===== src/rtl/metro_mpi_pkg.sv =====
// Types and defaults shared by the MPI sender and receiver stages.
package metro_mpi_pkg;

    typedef logic [63:0] flit_t;

    localparam int DEFAULT_NUM_CREDITS = 7;
    localparam int DEFAULT_FIFO_DEPTH  = 4;

    function automatic int credit_width(input int num_credits);
        return $clog2(num_credits + 1);
    endfunction

endpackage


===== src/rtl/sender_mpi_if.sv =====
// Producer-side handshake and channel-side flit/credit signals of the MPI sender.
interface sender_mpi_if;
    import metro_mpi_pkg::*;

    logic  in_valid;
    flit_t in_data;
    logic  in_ready;
    logic  out_valid;
    flit_t out_data;
    logic  out_yummy;

    // master: the sender itself; slave: producer plus downstream receiver
    modport master (
        input  in_valid, in_data, out_yummy,
        output in_ready, out_valid, out_data
    );

    modport slave (
        output in_valid, in_data, out_yummy,
        input  in_ready, out_valid, out_data
    );

endinterface


===== src/rtl/sender_fifo_mpi.sv =====
// Staging FIFO for the MPI sender; caller never pushes when full or pops when empty.
module sender_fifo_mpi
    import metro_mpi_pkg::*;
#(
    parameter int FIFO_DEPTH = DEFAULT_FIFO_DEPTH
) (
    input  logic                        clk_i,
    input  logic                        rstn_i,
    input  logic                        push_i,
    input  logic                        pop_i,
    input  flit_t                       wdata_i,
    output flit_t                       rdata_o,
    output logic [$clog2(FIFO_DEPTH):0] count_o
);

    localparam int AW = $clog2(FIFO_DEPTH);

    flit_t         mem_q [FIFO_DEPTH];
    logic [AW-1:0] wptr_q, wptr_d;
    logic [AW-1:0] rptr_q, rptr_d;
    logic [AW:0]   count_q, count_d;

    // Power-of-two depth lets the pointers wrap by natural overflow.
    always_comb begin
        wptr_d  = wptr_q + AW'(push_i);
        rptr_d  = rptr_q + AW'(pop_i);
        count_d = count_q + (AW+1)'(push_i) - (AW+1)'(pop_i);
    end

    always_ff @(posedge clk_i or negedge rstn_i) begin
        if (!rstn_i) begin
            wptr_q  <= '0;
            rptr_q  <= '0;
            count_q <= '0;
        end else begin
            wptr_q  <= wptr_d;
            rptr_q  <= rptr_d;
            count_q <= count_d;
        end
    end

    always_ff @(posedge clk_i) begin
        if (push_i) begin
            mem_q[wptr_q] <= wdata_i;
        end
    end

    assign rdata_o = mem_q[rptr_q];
    assign count_o = count_q;

endmodule


===== src/rtl/sender_mpi.sv =====
// Credit-based MPI transmit stage: staging FIFO, credit counter, registered channel output.
// Optional statistics counters are enabled by defining METRO_MPI_SEND_STATS_EN.
module sender_mpi
    import metro_mpi_pkg::*;
#(
    parameter int NUM_CREDITS = DEFAULT_NUM_CREDITS,
    parameter int FIFO_DEPTH  = DEFAULT_FIFO_DEPTH
) (
    input  logic                               clk_i,
    input  logic                               rstn_i,
    input  logic [31:0]                        rank_i,
    sender_mpi_if.master                       bus,
    output logic [$clog2(NUM_CREDITS+1)-1:0]   credit_o,
    output logic                               credit_err_o
`ifdef METRO_MPI_SEND_STATS_EN
    ,
    output logic [31:0]                        sent_cnt_o,
    output logic [31:0]                        stall_cnt_o
`endif
);

    localparam int CW = credit_width(NUM_CREDITS);
    localparam int AW = $clog2(FIFO_DEPTH);

    flit_t         fifo_rdata;
    logic [AW:0]   fifo_count;
    logic          push;
    logic          send;
    logic [CW-1:0] credit_q, credit_d;
    logic          err_q, err_d;
    logic          ovf;
    logic          valid_q;
    flit_t         data_q, data_d;
    logic          rank_unused;

    // Returns {overflow, next credit}; a return at full credit is flagged, never wrapped.
    function automatic logic [CW:0] credit_next(input logic [CW-1:0] cur,
                                                 input logic          snd,
                                                 input logic          yum);
        logic [CW:0] r;
        r = {1'b0, cur};
        if (snd && !yum) begin
            r[CW-1:0] = cur - CW'(1);
        end else if (yum && !snd) begin
            if (cur == CW'(NUM_CREDITS)) begin
                r[CW] = 1'b1;
            end else begin
                r[CW-1:0] = cur + CW'(1);
            end
        end
        return r;
    endfunction

    assign bus.in_ready = (fifo_count != (AW+1)'(FIFO_DEPTH));
    assign push         = bus.in_valid & bus.in_ready;
    assign send         = (fifo_count != '0) && (credit_q != '0);

    sender_fifo_mpi #(
        .FIFO_DEPTH (FIFO_DEPTH)
    ) u_fifo (
        .clk_i   (clk_i),
        .rstn_i  (rstn_i),
        .push_i  (push),
        .pop_i   (send),
        .wdata_i (bus.in_data),
        .rdata_o (fifo_rdata),
        .count_o (fifo_count)
    );

    always_comb begin
        {ovf, credit_d} = credit_next(credit_q, send, bus.out_yummy);
        err_d           = err_q | ovf;
        data_d          = send ? fifo_rdata : data_q;
    end

    always_ff @(posedge clk_i or negedge rstn_i) begin
        if (!rstn_i) begin
            valid_q  <= 1'b0;
            data_q   <= '0;
            credit_q <= CW'(NUM_CREDITS);
            err_q    <= 1'b0;
        end else begin
            valid_q  <= send;
            data_q   <= data_d;
            credit_q <= credit_d;
            err_q    <= err_d;
        end
    end

    assign bus.out_valid = valid_q;
    assign bus.out_data  = data_q;
    assign credit_o      = credit_q;
    assign credit_err_o  = err_q;

    // The rank only identifies the node in debug messages; no logic depends on it.
    assign rank_unused = ^rank_i;

`ifdef METRO_MPI_SEND_STATS_EN
    logic [31:0] sent_q, sent_d;
    logic [31:0] stall_q, stall_d;

    always_comb begin
        sent_d  = sent_q + 32'(send);
        stall_d = stall_q + 32'((fifo_count != '0) && (credit_q == '0));
    end

    always_ff @(posedge clk_i or negedge rstn_i) begin
        if (!rstn_i) begin
            sent_q  <= '0;
            stall_q <= '0;
        end else begin
            sent_q  <= sent_d;
            stall_q <= stall_d;
        end
    end

    assign sent_cnt_o  = sent_q;
    assign stall_cnt_o = stall_q;
`endif

endmodule


===== src/flat_wrapper.sv =====
// flat-port wrapper written by rule: the top's interface ports become plain ports
module sender_mpi_flat import metro_mpi_pkg::*;
#(
    parameter int NUM_CREDITS = DEFAULT_NUM_CREDITS,
    parameter int FIFO_DEPTH  = DEFAULT_FIFO_DEPTH
)
  (clk_i, rstn_i, rank_i, credit_o, credit_err_o, bus_in_valid, bus_in_data, bus_out_yummy, bus_in_ready, bus_out_valid, bus_out_data);
  sender_mpi_if bus_i ();
  input  logic clk_i;
  input  logic rstn_i;
  input  logic [31:0] rank_i;
  output logic [$clog2(NUM_CREDITS+1)-1:0] credit_o;
  output logic credit_err_o;
  input wire logic [$bits(bus_i.in_valid)-1:0] bus_in_valid;
  input wire logic [$bits(bus_i.in_data)-1:0] bus_in_data;
  input wire logic [$bits(bus_i.out_yummy)-1:0] bus_out_yummy;
  output wire logic [$bits(bus_i.in_ready)-1:0] bus_in_ready;
  output wire logic [$bits(bus_i.out_valid)-1:0] bus_out_valid;
  output wire logic [$bits(bus_i.out_data)-1:0] bus_out_data;
  assign bus_i.in_valid = bus_in_valid;
  assign bus_i.in_data = bus_in_data;
  assign bus_i.out_yummy = bus_out_yummy;
  assign bus_in_ready = bus_i.in_ready;
  assign bus_out_valid = bus_i.out_valid;
  assign bus_out_data = bus_i.out_data;
  sender_mpi #(.NUM_CREDITS(NUM_CREDITS), .FIFO_DEPTH(FIFO_DEPTH)) u_core (.clk_i(clk_i), .rstn_i(rstn_i), .rank_i(rank_i), .bus(bus_i), .credit_o(credit_o), .credit_err_o(credit_err_o));
endmodule

===== config.mk =====
export PLATFORM = ihp-sg13g2
export DESIGN_NAME = sender_mpi_flat
export DESIGN_NICKNAME = d
export VERILOG_FILES = /design/src/rtl/metro_mpi_pkg.sv /design/src/rtl/sender_mpi_if.sv /design/src/rtl/sender_fifo_mpi.sv /design/src/rtl/sender_mpi.sv /design/src/flat_wrapper.sv
export SDC_FILE = /design/constraint.sdc
export NUM_CORES = 1
export LEC_CHECK = 0
export ABC_AREA = 0
export BUFFER_PORTS_ARGS = -buffer_cell sg13g2_buf_2
export CORE_ASPECT_RATIO = 0.5
export CORE_UTILIZATION = 30
export CTS_CLUSTER_DIAMETER = 200
export DETAILED_ROUTE_END_ITERATION = 10
export GPL_TIMING_DRIVEN = 0
export HOLD_SLACK_MARGIN = 0.08
export SLEW_MARGIN = 20
export SYNTH_ARGS = -nofsm -noshare
export SYNTH_HDL_FRONTEND = slang
export SYNTH_SLANG_ARGS = --single-unit

===== constraint.sdc =====
create_clock -name clk_i -period 1.6 [get_ports clk_i]
set_input_delay 0.48 -clock clk_i [delete_from_list [all_inputs] [get_ports clk_i]]
set_output_delay 0.48 -clock clk_i [all_outputs]
set_load 0.005 [all_outputs]

==> results.md, run 1 <==
Layout:
- Summing all multi-input logic gate instances after layout gives 8836 sq um.
- The signed area change from the synthesized netlist to the final layout is 24.37%.
- The layout cell share with drive strength beyond 1 is 22.10%.
- Fill cells in the final layout number 5088.
- After the flow finishes, the layout carries non-filler instances totaling 1353.
- After the last flow step, the layout net total stands at 1448.
- 0 antenna diodes ended up in the layout.
- Once layout is complete, the utilization of the core stands at 37.68%.
- The area taken by flip-flops and latches is 16260 sq um.
- After routing the design area is 32820 sq um.

STA:
- Setup violations remaining at the end of the flow were counted as 0.
- The clock skew is 0.005735 ns.
- The final count of hold timing violations was 0.
- The count of pins over their slew limit is 0.
- After layout, the worst path uses 96.07% of the clock period.
- At the pin with the least slew margin, the transition time is 0.4629 ns.
- The max-fanout violation count is 0.
- The smallest hold slack is 0.2792 ns.
- Subtracting the final worst setup slack from the clock period gives 1.537 ns.
- Setup repair after global routing left no endpoint under its margin.
- Summed over all failing endpoints, the final setup total negative slack is 0 ns.
- Headroom to the max-slew limit came out at 81.54%.
- The worst path setup slack after routing is 0.06292 ns.
- Derived from the worst setup path, the maximum achievable clock frequency is 650.6 MHz.

Yosys:
- The most numerous cell in the Yosys netlist is sg13g2_dfrbpq_1.
- The multiplexer fraction of the synthesized cell area is 31.34%.
- After synthesis the netlist holds a flip-flop and latch count of 332.
- Summing the areas of all xor and xnor instances in the mapped netlist gives 0.3300% of the synthesized area.
- The gate count of the mapped netlist is 838.
- The post-synthesis cell area is 26390 sq um.
- The synthesis warning total is 1.
- In the synthesized netlist, the cells that appear most often are sg13g2_dfrbpq_1 (332), sg13g2_mux2_1 (316), sg13g2_mux4_1 (64).
- For this run, the leading register cell type out of synthesis is sg13g2_dfrbpq_1.
- The proportion of synthesized chip area in sequential cells is 61.63%.
- Ranked by total cell area, the synthesized netlist is headed by sg13g2_dfrbpq_1 (62%), sg13g2_mux2_1 (22%), sg13g2_mux4_1 (9.2%).
- Summed over its instances, the top area cell type makes up 61.63% of the synthesized netlist area.
- The combinational family with the most area after synthesis is multiplexers.
- The distinct cell type count of the synthesized netlist is 33.
- Averaged over all synthesized cells, the footprint is 31.49 sq um.
- The compound-gate portion of the synthesized area is 0.4466%.
- After Yosys synthesis, and, or, nand and nor cells account for 1.320% of the synthesized area.
- The synthesized design spends more area on one cell type than any other, namely sg13g2_dfrbpq_1.

Die:
- The number of rows in the core area is 55.
- The die height is 244.7 microns.
- The effective utilization at floorplan is 30.29%.
- For this floorplan the total number of well-tap instances is 0.
- The floorplan step defined a die boundary enclosing 111200 sq um.
- The number of primary I/O pins is 170.
- In this run the horizontal extent of the chip is 454.4 microns.
- The floorplan step defined a core boundary enclosing 87120 sq um.

Global routing:
- The number of global-route vias before repair is 8674.
- Global routing used 7.451% of the available Metal3 tracks.
- The peak-usage layer in the global routing report is Metal2.
- The global-route wire length before repair is 67.95 mm.
- The global-route usage over all layers is 5.325%.
- The Metal4 capacity usage during global routing is 0.007738%.
- The Metal2 usage is 14.69%.
- Entering global routing, the biggest net connects 9 pins.
- Global routing finished with a remaining overflow of 0.
- The initial antenna violation count is 0.

Drt:
- After detailed routing, the number of remaining DRC violations is 0.
- The overall routed net length is 46.17 mm.
- The first detailed-routing pass ran for 4 iterations.
- Dividing the detail-routed wire length by the instance count gives 34.13 microns.
- The DRC violation total after the first TritonRoute iteration is 283.
- The ratio of routed vias to standard cells is 5.773.
- The vias after detailed routing is 7811.
- The number of routed nets with antenna violations is 0.

Placed design:
- The post-place setup slack is -0.6798 ns.
- Input and output buffers added on the ports amount to 135.
- The total placed cells including tap cells is 1292.
- At the end of routability-driven placement, the weighted congestion stood at 0.4369.
- Detailed placement finished with a half-perimeter wire length of 33.87 mm.
- After detailed placement, the total cell area comes to 29930 sq um.

Clock tree:
- The count of hold buffers inserted by post-cts repair is 0.
- The clock buffer count from CTS is 51.
- For this design, the sink count on the clock tree is 332.
- The cell chosen for the clock root is sg13g2_buf_16.
- The clock passes through at most 3 buffers.
- After clock tree synthesis, the clock-pin slew on the worst setup and hold paths is 0.02 ns.
- The insertion delay to the later sink of the worst-skew pair is 0.27 ns.
- The count of H-tree levels built during CTS is 3.
- TritonCTS built the clock tree.

Pwr:
- The sequential group share of total power is 50.4%.
- The analysis attributes to cell leakage a power of 3679 nW.
- The share of total power consumed by net switching is 20.30%.
- The internal power consumption is 29.34 mW.
- The net switching power figure is 7.477 mW.
- The clock network fraction of total power is 20.9%.
- The power per unit of standard cell area is 1122 nW/um^2.
- The worst-case IR drop observed on VDD is 11780 uV.
- The share of power burned in combinational logic is 28.7%.
- The total power is 36.82 mW.

Critical path:
- The kind of critical path is reg2reg.
- STA classifies the critical path endpoint as a flip-flop.
- Walking the worst path, the cells encountered are buf_2 -> buf_8 -> buf_2 -> buf_2 -> buf_2 -> mux4_1 -> mux2_1.
- At the worst endpoint, the required time is 1.74 ns.
- Among all stages on the critical path, the largest delay is contributed by sg13g2_mux4_1.
- The critical path contains buffers and inverters numbering 5 combined.
- The startpoint class of the critical path is a flip-flop.
- On the critical path the largest part of the delay comes from buffers and inverters.
- The data arrival time at the worst-slack endpoint is 1.68 ns.
- The delay of the slowest cell on the worst path is 0.31 ns.
- The library cell appearing most often on the critical path is sg13g2_buf_2.
- The largest fanout on the critical path is 8.

Outcome:
- The flow ran to the end, and the final reports show no timing, DRC or antenna violations.

Min path:
- The path class of the tightest hold or removal check is reg2reg.

Job:
- The tool flagged a number of max-cap violations equal to 0.
==> metal layers <==
layer   vias up  wire [microns]
Metal1     4213               -
Metal2     3560           28460
Metal3       38           17490
Metal4        0             225
Metal5        -               0
==> layout by cell type (no fill, tap or decap), drive strengths merged, types with 3 or more instances in the layout <==
cell type  netlist  final
nand2b           3      3
nand2            9      9
nor3             4      4
o21ai            4      4
nor2             3      3
nand3            3      3
buf             60    319
mux4            64     64
mux2           321    321
inv              6      7
xnor2            5      5
a21oi            6      6
tiehi            1    256
dfrbpq         332    332
nand4            4      4
==> sequential cells by signal, indices dropped and copies added, names as in the netlist <==
name,cells
u_core.bus.out_data,64
u_core.bus.out_valid,1
u_core.credit_err_o,1
u_core.credit_o,3
u_core.u_fifo.count_o,3
u_core.u_fifo.mem_q,256
u_core.u_fifo.rptr_q,2
u_core.u_fifo.wptr_q,2
==> final timing paths <==
check,start,to,slack (ns),depth (start not counted)
setup / recovery,u_core.u_fifo.rptr_q[0]$_DFF_PN0_,u_core.bus.out_data[28]$_DFFE_PN0P_,0.06,7
hold / removal,u_core.credit_err_o$_DFF_PN0_,u_core.credit_err_o$_DFF_PN0_,0.28,1
setup reg to reg,u_core.u_fifo.rptr_q[0]$_DFF_PN0_,u_core.bus.out_data[28]$_DFFE_PN0P_,0.06,7
hold reg to reg,u_core.credit_err_o$_DFF_PN0_,u_core.credit_err_o$_DFF_PN0_,0.28,1
max in group asynchronous,rstn_i,u_core.bus.out_data[61]$_DFFE_PN0P_,0.32,4
min in group asynchronous,rstn_i,u_core.u_fifo.rptr_q[1]$_DFF_PN0_,0.61,2
==> logic make-up (layout without fill, tap and decap cells) <==
family / after synthesis / after routing
AOI/OAI and AO/OA: 12 / 12
xor gates and xnor gates: 6 / 6
buffers and inverters: 66 / 326
DFF: 332 / 332
muxes: 385 / 385
other: 1 / 256
and+or+nand+nor: 36 / 36
==> power by group through the flow <==
stage,Sequential [mW],Combinational [mW],Clock [mW]
after global routing,18.9,11.4,8.06
after detailed placement,18.7,10.5,0
after global placement,18.6,10.0,0
final,18.6,10.6,7.69
after floorplan,18.2,7.92,0
after CTS,18.6,10.6,7.77
==> cell type report <==
class                      count  area share, %
buffer                        60          3.836
clock buffer                  57          7.877
clock inverter                 1        0.03317
inverter                       6         0.1050
multi-input combinational    439          26.92
sequential                   332          49.55
tie                          256          5.661
timing repair buffer         202          6.014
==> repair_timing <==
item	CTS	global route
resized for setup	55	19
pin swaps	1	4
setup endpoints to repair	290	245
setup buffers	1	2
No activity file was read; power rests on OpenSTA's default activity.
==> run 2, diff against run 1 <==
MAX_ROUTING_LAYER = Metal4   (was default)
==> results.md, run 2 (synthesis gave the netlist of run 1 again) <==
Global routing:
- The global-route usage over all layers is 7.387%.
- The aggregate global routing overflow is 0.
- The Metal2 usage is 14.68%.
- For this run, global-route usage on Metal4 was measured as 0.007738%.
- The initial antenna violation count came to 0.
- The number of global-route vias before repair is 8731.
- The Metal3 track demand over resource in global routing is 7.451%.
- Entering global routing, the biggest net connects 9 pins.
- Metal2 is the most crowded layer.
- The global-route wire length before repair is 68.02 mm.

Drt:
- The number of routed nets with antenna violations is 0.
- The overall routed net length is 46.14 mm.
- The post-route DRC violation count is 0.
- For this block, the via count after detailed routing is 7770.
- Dividing the detail-routed wire length by the instance count gives 34.13 microns.
- Dividing the detail-routed via count by the number of cells gives 5.747.
- The number of iterations in the first detailed-routing pass is 4.
- After the first detailed-routing iteration, the DRC count stood at 289.

Placed design:
- The detailed-placement wirelength estimate is 33.87 mm.
- Routability-driven placement finished with a final weighted congestion of 0.5360.
- In this run the tool buffered the top-level ports with 135 buffer cells.
- The total placed cells including tap cells is 1292.
- The post-place setup slack is -0.6798 ns.
- The placed cell area is 29930 sq um.

Pwr:
- The peak supply drop is 11780 uV.
- The power per unit of standard cell area is 1122 nW/um^2.
- Overall power consumption after layout is estimated at 36.79 mW.
- The leakage power total is 3680 nW.

Critical path:
- Data on the critical path is required at its endpoint by 1.74 ns.
- The critical path is of the reg2reg type.
- The data arrival time at the worst-slack endpoint is 1.68 ns.
- The worst setup path startpoint is u_core.u_fifo.rptr_q[0]$_DFF_PN0_.
- The worst register-to-register path begins at u_core.u_fifo.rptr_q[0]$_DFF_PN0_.
- The startpoint class of the critical path is a flip-flop.
- In this run the worst path has a maximum fanout of 8.
- The worst setup path is captured at a flip-flop.

Layout:
- In the layout the commonest cells are sg13g2_dfrbpq_1 (332), sg13g2_mux2_1 (316), sg13g2_tiehi (256).
- Counting flops per register, the top entry is u_core.u_fifo.mem_q.
- The number of nets in the final layout is 1447.
- Leaving out fill and tap cells, the most frequent cell in the layout is sg13g2_dfrbpq_1.
- The layout cell share with drive strength beyond 1 is 22.12%.
- The repair_antennas step left the layout with diodes totalling 0.
- The signed area change from the synthesized netlist to the final layout is 24.24%.
- The number of flip-flops in the largest register is 256.
- Summing all non-filler instances in the final layout gives an area of 32790 sq um.
- The final cell count without fillers is 1352.

STA:
- Based on the critical path, the design can be clocked at up to 651.8 MHz.
- The clock skew is 0.006931 ns.
- For the pin with the worst max-slew slack, the measured transition is 0.4587 ns.
- The final setup TNS is 0 ns.
- Setup violations remaining at the end of the flow were counted as 0.
- The final clock period utilization by the worst path is 95.89%.
- Across all setup checks in the final design, the least slack found is 0.06581 ns.
- The relative slew slack is 81.71%.
- The max-fanout violation count is 0.
- The final count of hold timing violations was 0.
- After layout, the minimum clock period comes to 1.534 ns.
- The count of pins over their slew limit is 0.
- Setup repair after global routing left no endpoint under its margin.

Die:
- The die height is 244.7 microns.
- The tap cell count is 0.
- The initial utilization of the core area, before any placement, comes to 30.29%.
- The area enclosed by the die boundary is 111200 sq um.
- The core area is 87120 sq um.
- The overall die width is 454.4 microns.
- During I/O placement, the number of pins put on the boundary was 170.
- In this run the core area contains 55 standard-cell rows.

Clock tree:
- The clock-pin slew on the worst setup and hold paths is 0.02 ns.
- The number of sinks on the clock net is 332.
- The cell chosen for the clock root is sg13g2_buf_16.
- The maximum root-to-sink buffer count is 3.
- The insertion delay to the later sink of the worst-skew pair is 0.27 ns.
- The count of H-tree levels built during CTS is 3.
- Counting the buffers created by CTS gives 51.
- The TritonCTS clock tree is built.

Job:
- Across the run, the number of max-cap violations was 0.

Outcome:
- The run finished with clean final reports.

Min path:
- The worst hold path begins at u_core.credit_err_o$_DFF_PN0_.
- The worst hold path belongs to the class reg2reg.
==> run 2: final timing paths <==
path	to	slack, ns	cells after the start
setup / recovery	u_core.bus.out_data[28]$_DFFE_PN0P_	0.07	7
hold / removal	u_core.credit_err_o$_DFF_PN0_	0.28	1
setup reg to reg	u_core.bus.out_data[28]$_DFFE_PN0P_	0.07	7
hold reg to reg	u_core.credit_err_o$_DFF_PN0_	0.28	1
max in group asynchronous	u_core.bus.out_data[61]$_DFFE_PN0P_	0.32	4
min in group asynchronous	u_core.u_fifo.rptr_q[1]$_DFF_PN0_	0.60	2
==> run 2: per-layer routing <==
| metal | vias up | part of all wire [%] | wire length [microns] |
|---|---|---|---|
| Metal1 | 4211 | - | - |
| Metal2 | 3507 | 61 | 28140 |
| Metal3 | 52 | 38 | 17440 |
| Metal4 | 0 | 1.2 | 562 |
| Metal5 | - | 0 | 0 |
==> run 2: critical path, cell delays in order, from the launching register on <==
cell and delay [ns]:
sg13g2_dfrbpq_1 0.17, sg13g2_buf_2 0.08, sg13g2_buf_8 0.08, sg13g2_buf_2 0.18, sg13g2_buf_2 0.19, sg13g2_buf_2 0.26, sg13g2_mux4_1 0.31, sg13g2_mux2_1 0.13
==> run 2: what timing repair did <==
action	in CTS	in global routing
hold buffers	0	0
setup endpoints to repair	290	245
setup buffers	1	1
resized for setup	55	16
pin swaps	1	4
==> run 2: power breakdown <==
group          total, mW  internal [mW]  switching (mW)
Combinational       10.5           6.96            3.58
Sequential          18.6           17.2            1.37
Clock               7.69           5.18            2.51
==> run 2: per-stage QoR <==
stage               hold WS (ns)  util, %
finish                    0.2774    37.64
global route              0.2959    37.64
CTS                       0.2829    37.53
detailed placement        0.2754    34.36
global placement          0.2729    33.82
floorplan                 0.2709        -
==> run 2: layout make-up <==
| type | count | area, sq um |
|---|---|---|
| Clock buffer | 57 | 2586 |
| Clock inverter | 1 | 10.89 |
| Buffer | 60 | 1259 |
| Tie cell | 256 | 1858 |
| Timing Repair Buffer | 201 | 1940 |
| Inverter | 6 | 34.47 |
| Multi-Input combinational cell | 439 | 8836 |
| Sequential cell | 332 | 16260 |
| Fill cell | 5091 | 54330 |
==> run 3, diff against run 2 <==
BUFFER_PORTS_ARGS = default   (was -buffer_cell sg13g2_buf_2)
CORE_UTILIZATION = 40   (was 30)
DONT_BUFFER_PORTS = 1   (was default)
==> results.md, run 3 (synthesis gave the netlist of run 1 again) <==
STA:
- The worst path in the final design needs a cycle of 1.494 ns, including I/O delays and setup.
- The count of pins over their slew limit is 0.
- The top achievable clock speed is 669.5 MHz.
- Setup violations remaining at the end of the flow were counted as 0.
- The max-fanout violation count is 0.
- The final clock period utilization by the worst path is 93.35%.
- The measured slew at the worst slew-check pin is 0.4725 ns.
- The smallest hold slack is 0.3052 ns.
- The clock skew is 0.006747 ns.
- In this run the tightest slew margin relative to its limit is 81.15%.
- The final setup TNS is 0 ns.
- The final count of hold timing violations is 0.

Clock tree:
- In this run the number of H-tree levels came out at 3.
- Clock-pin slew was measured on the worst setup and hold paths at 0.02 ns.
- The number of sinks on the clock net is 332.
- The clock buffer count from CTS is 51.
- In this run the clock root is driven by a sg13g2_buf_16.
- Buffers inserted to repair hold after CTS numbered 0.
- The insertion delay to the later sink of the worst-skew pair is 0.27 ns.
- The maximum root-to-sink buffer count is 3.
- TritonCTS built the clock tree.

Layout:
- The number of antenna diodes in the final layout is 0.
- The register with the most flip-flops in the final layout is u_core.u_fifo.mem_q.
- The signed area change from the synthesized netlist to the final layout is 19.15%.
- In the final layout, the share of cells above drive strength 1 is 13.88%.
- The total of fill cells in the finished design is 3303.
- The register with the most flip-flops in the layout has 256 of them.
- The area of the multi-input gates is 8840 sq um.
- The area taken by flip-flops and latches is 16260 sq um.
- In the layout the commonest cells are sg13g2_dfrbpq_1 (332), sg13g2_mux2_1 (316), sg13g2_tiehi (256).
- The net count of the finished layout is 1298.
- The end-of-flow core utilization is 48.78%.
- Leaving out fill and tap cells, the most frequent cell in the layout is sg13g2_dfrbpq_1.

Die:
- The number of primary I/O pins is 170.
- For this configuration, the core starts out at a cell density of 40.93%.
- The tap cell count is 0.
- The overall die width is 398.3 microns.
- The number of rows in the core area is 47.
- In this run the standard cell core region covers 64470 sq um.
- The die height is 216.6 microns.
- The area enclosed by the die boundary is 86270 sq um.

Job:
- The number of maximum-capacitance violations is 0.

Drt:
- The routed length per placed instance is 37.42 microns.
- The detailed router finished its first iteration with 245 violations.
- In the routed design, unresolved DRC markers number 0.
- The first detailed-routing pass ran for 4 iterations.
- Dividing the detail-routed via count by the number of cells gives 6.159.
- The count of nets left with antenna violations once routing finished came out at 0.
- The final layout contains routed wiring with a total length of 45.02 mm.
- Summing over every cut layer, the via total after detailed routing is 7409.

Pwr:
- The internal power of the cells totals 28.84 mW.
- The peak supply drop is 29860 uV.
- The net switching power figure is 7.365 mW.
- The power per unit of standard cell area is 1151 nW/um^2.
- In this run, the combinational gates consume 27.0% of the power.
- The design draws 36.21 mW.
- The share of total power consumed by net switching is 20.34%.
- The sequential group share of total power is 51.7%.
- The clock network fraction of total power is 21.2%.
- The leakage power total is 2344 nW.

Min path:
- The worst hold path belongs to the class in2async.

Critical path:
- STA classifies the critical path startpoint as a flip-flop.
- The type of destination of the critical path is a flip-flop.
- The largest fanout on the critical path is 8.
- The worst setup path is of the reg2reg kind.
- Data arrives at the worst endpoint at 1.64 ns.
- At the worst endpoint, the required time is 1.75 ns.

Placed design:
- The HPWL after detailed placement is 33.12 mm.
- Routability-driven placement finished with a final weighted congestion of 0.5406.
- The number of port buffers is 0.

Global routing:
- The initial antenna violation count came to 0.
- The number of global-route vias before repair is 8373.
- The maximum number of pins on one net before global-route repair is 77.
- The global-route usage over all layers is 9.307%.
- The aggregate global routing overflow is 0.
- The first global-routing pass estimated 67.14 mm of wire.

Outcome:
- The flow ran to the end, and the final reports show no timing, DRC or antenna violations.
[run 3: area by class of cell]
| class | count | area share, % |
|---|---|---|
| flip-flops and latches | 332 | 51.72 |
| multi-input cells | 439 | 28.11 |
| clock buffers | 57 | 8.222 |
| tie cells | 256 | 5.908 |
| plain buffers | 60 | 4.004 |
| repair buffers | 52 | 1.887 |
| inverters | 6 | 0.1096 |
| clock inverters | 1 | 0.03462 |
[run 3: metrics by stage]
step,setup slack [ns],area [sq um],cells
final,0.1063,31450,1203
after global routing,-0.001939,31450,1203
after CTS,0.005524,31340,1202
after detailed placement,-0.6376,28610,1144
after global placement,0.1530,28240,1093
after floorplan,0.2848,28240,1093
[run 3: final timing paths]
| check | slack (ns) | cells after the start | to | from |
|---|---|---|---|---|
| max in group asynchronous | 1.22 | 0 | u_core.bus.out_data[4]$_DFFE_PN0P_ | rstn_i |
| max reg2reg | 0.11 | 10 | u_core.u_fifo.mem_q[3][10]$_DFFE_PP_ | u_core.u_fifo.count_o[1]$_DFF_PN0_ |
| min in group clk_i | 0.31 | 1 | u_core.u_fifo.wptr_q[0]$_DFF_PN0_ | u_core.u_fifo.wptr_q[0]$_DFF_PN0_ |
| min reg2reg | 0.31 | 1 | u_core.u_fifo.wptr_q[0]$_DFF_PN0_ | u_core.u_fifo.wptr_q[0]$_DFF_PN0_ |
| min | 0.31 | 0 | u_core.bus.out_data[58]$_DFFE_PN0P_ | rstn_i |
| max | 0.11 | 10 | u_core.u_fifo.mem_q[3][10]$_DFFE_PP_ | u_core.u_fifo.count_o[1]$_DFF_PN0_ |
[run 3: timing repair]
item,4_1_cts,5_1_grt
setup endpoints to repair,294,219
gates resized for setup,52,19
endpoints found under the hold margin,0,0
pin swaps,0,1
setup buffers,0,1
[run 3: metal layers]
metal / track usage, % / vias up / routed length, microns
Metal5: - / - / 0
Metal4: 0 / 0 / 227
Metal3: 10.13 / 46 / 18090
Metal2: 17.58 / 3451 / 26700
Metal1: - / 3912 / -
[run 3: power groups by stage]
stage	sequential, mW	clock [mW]	combinational, mW
after global routing	19.1	8.06	10.5
final	18.7	7.69	9.78
after floorplan	18.2	0	7.92
after CTS	18.8	7.76	9.86
after global placement	18.7	0	9.21
after detailed placement	18.9	0	9.72
[run 3: worst max-delay path, cell delays in order (launching register included)]
cell and delay (ns):
sg13g2_dfrbpq_1 0.20, sg13g2_buf_16 0.09, sg13g2_buf_2 0.11, sg13g2_nor2_2 0.09
sg13g2_a21oi_2 0.09, sg13g2_nand2_1 0.07, sg13g2_buf_8 0.08, sg13g2_buf_4 0.16
sg13g2_buf_8 0.11, sg13g2_buf_2 0.17, sg13g2_mux2_1 0.20
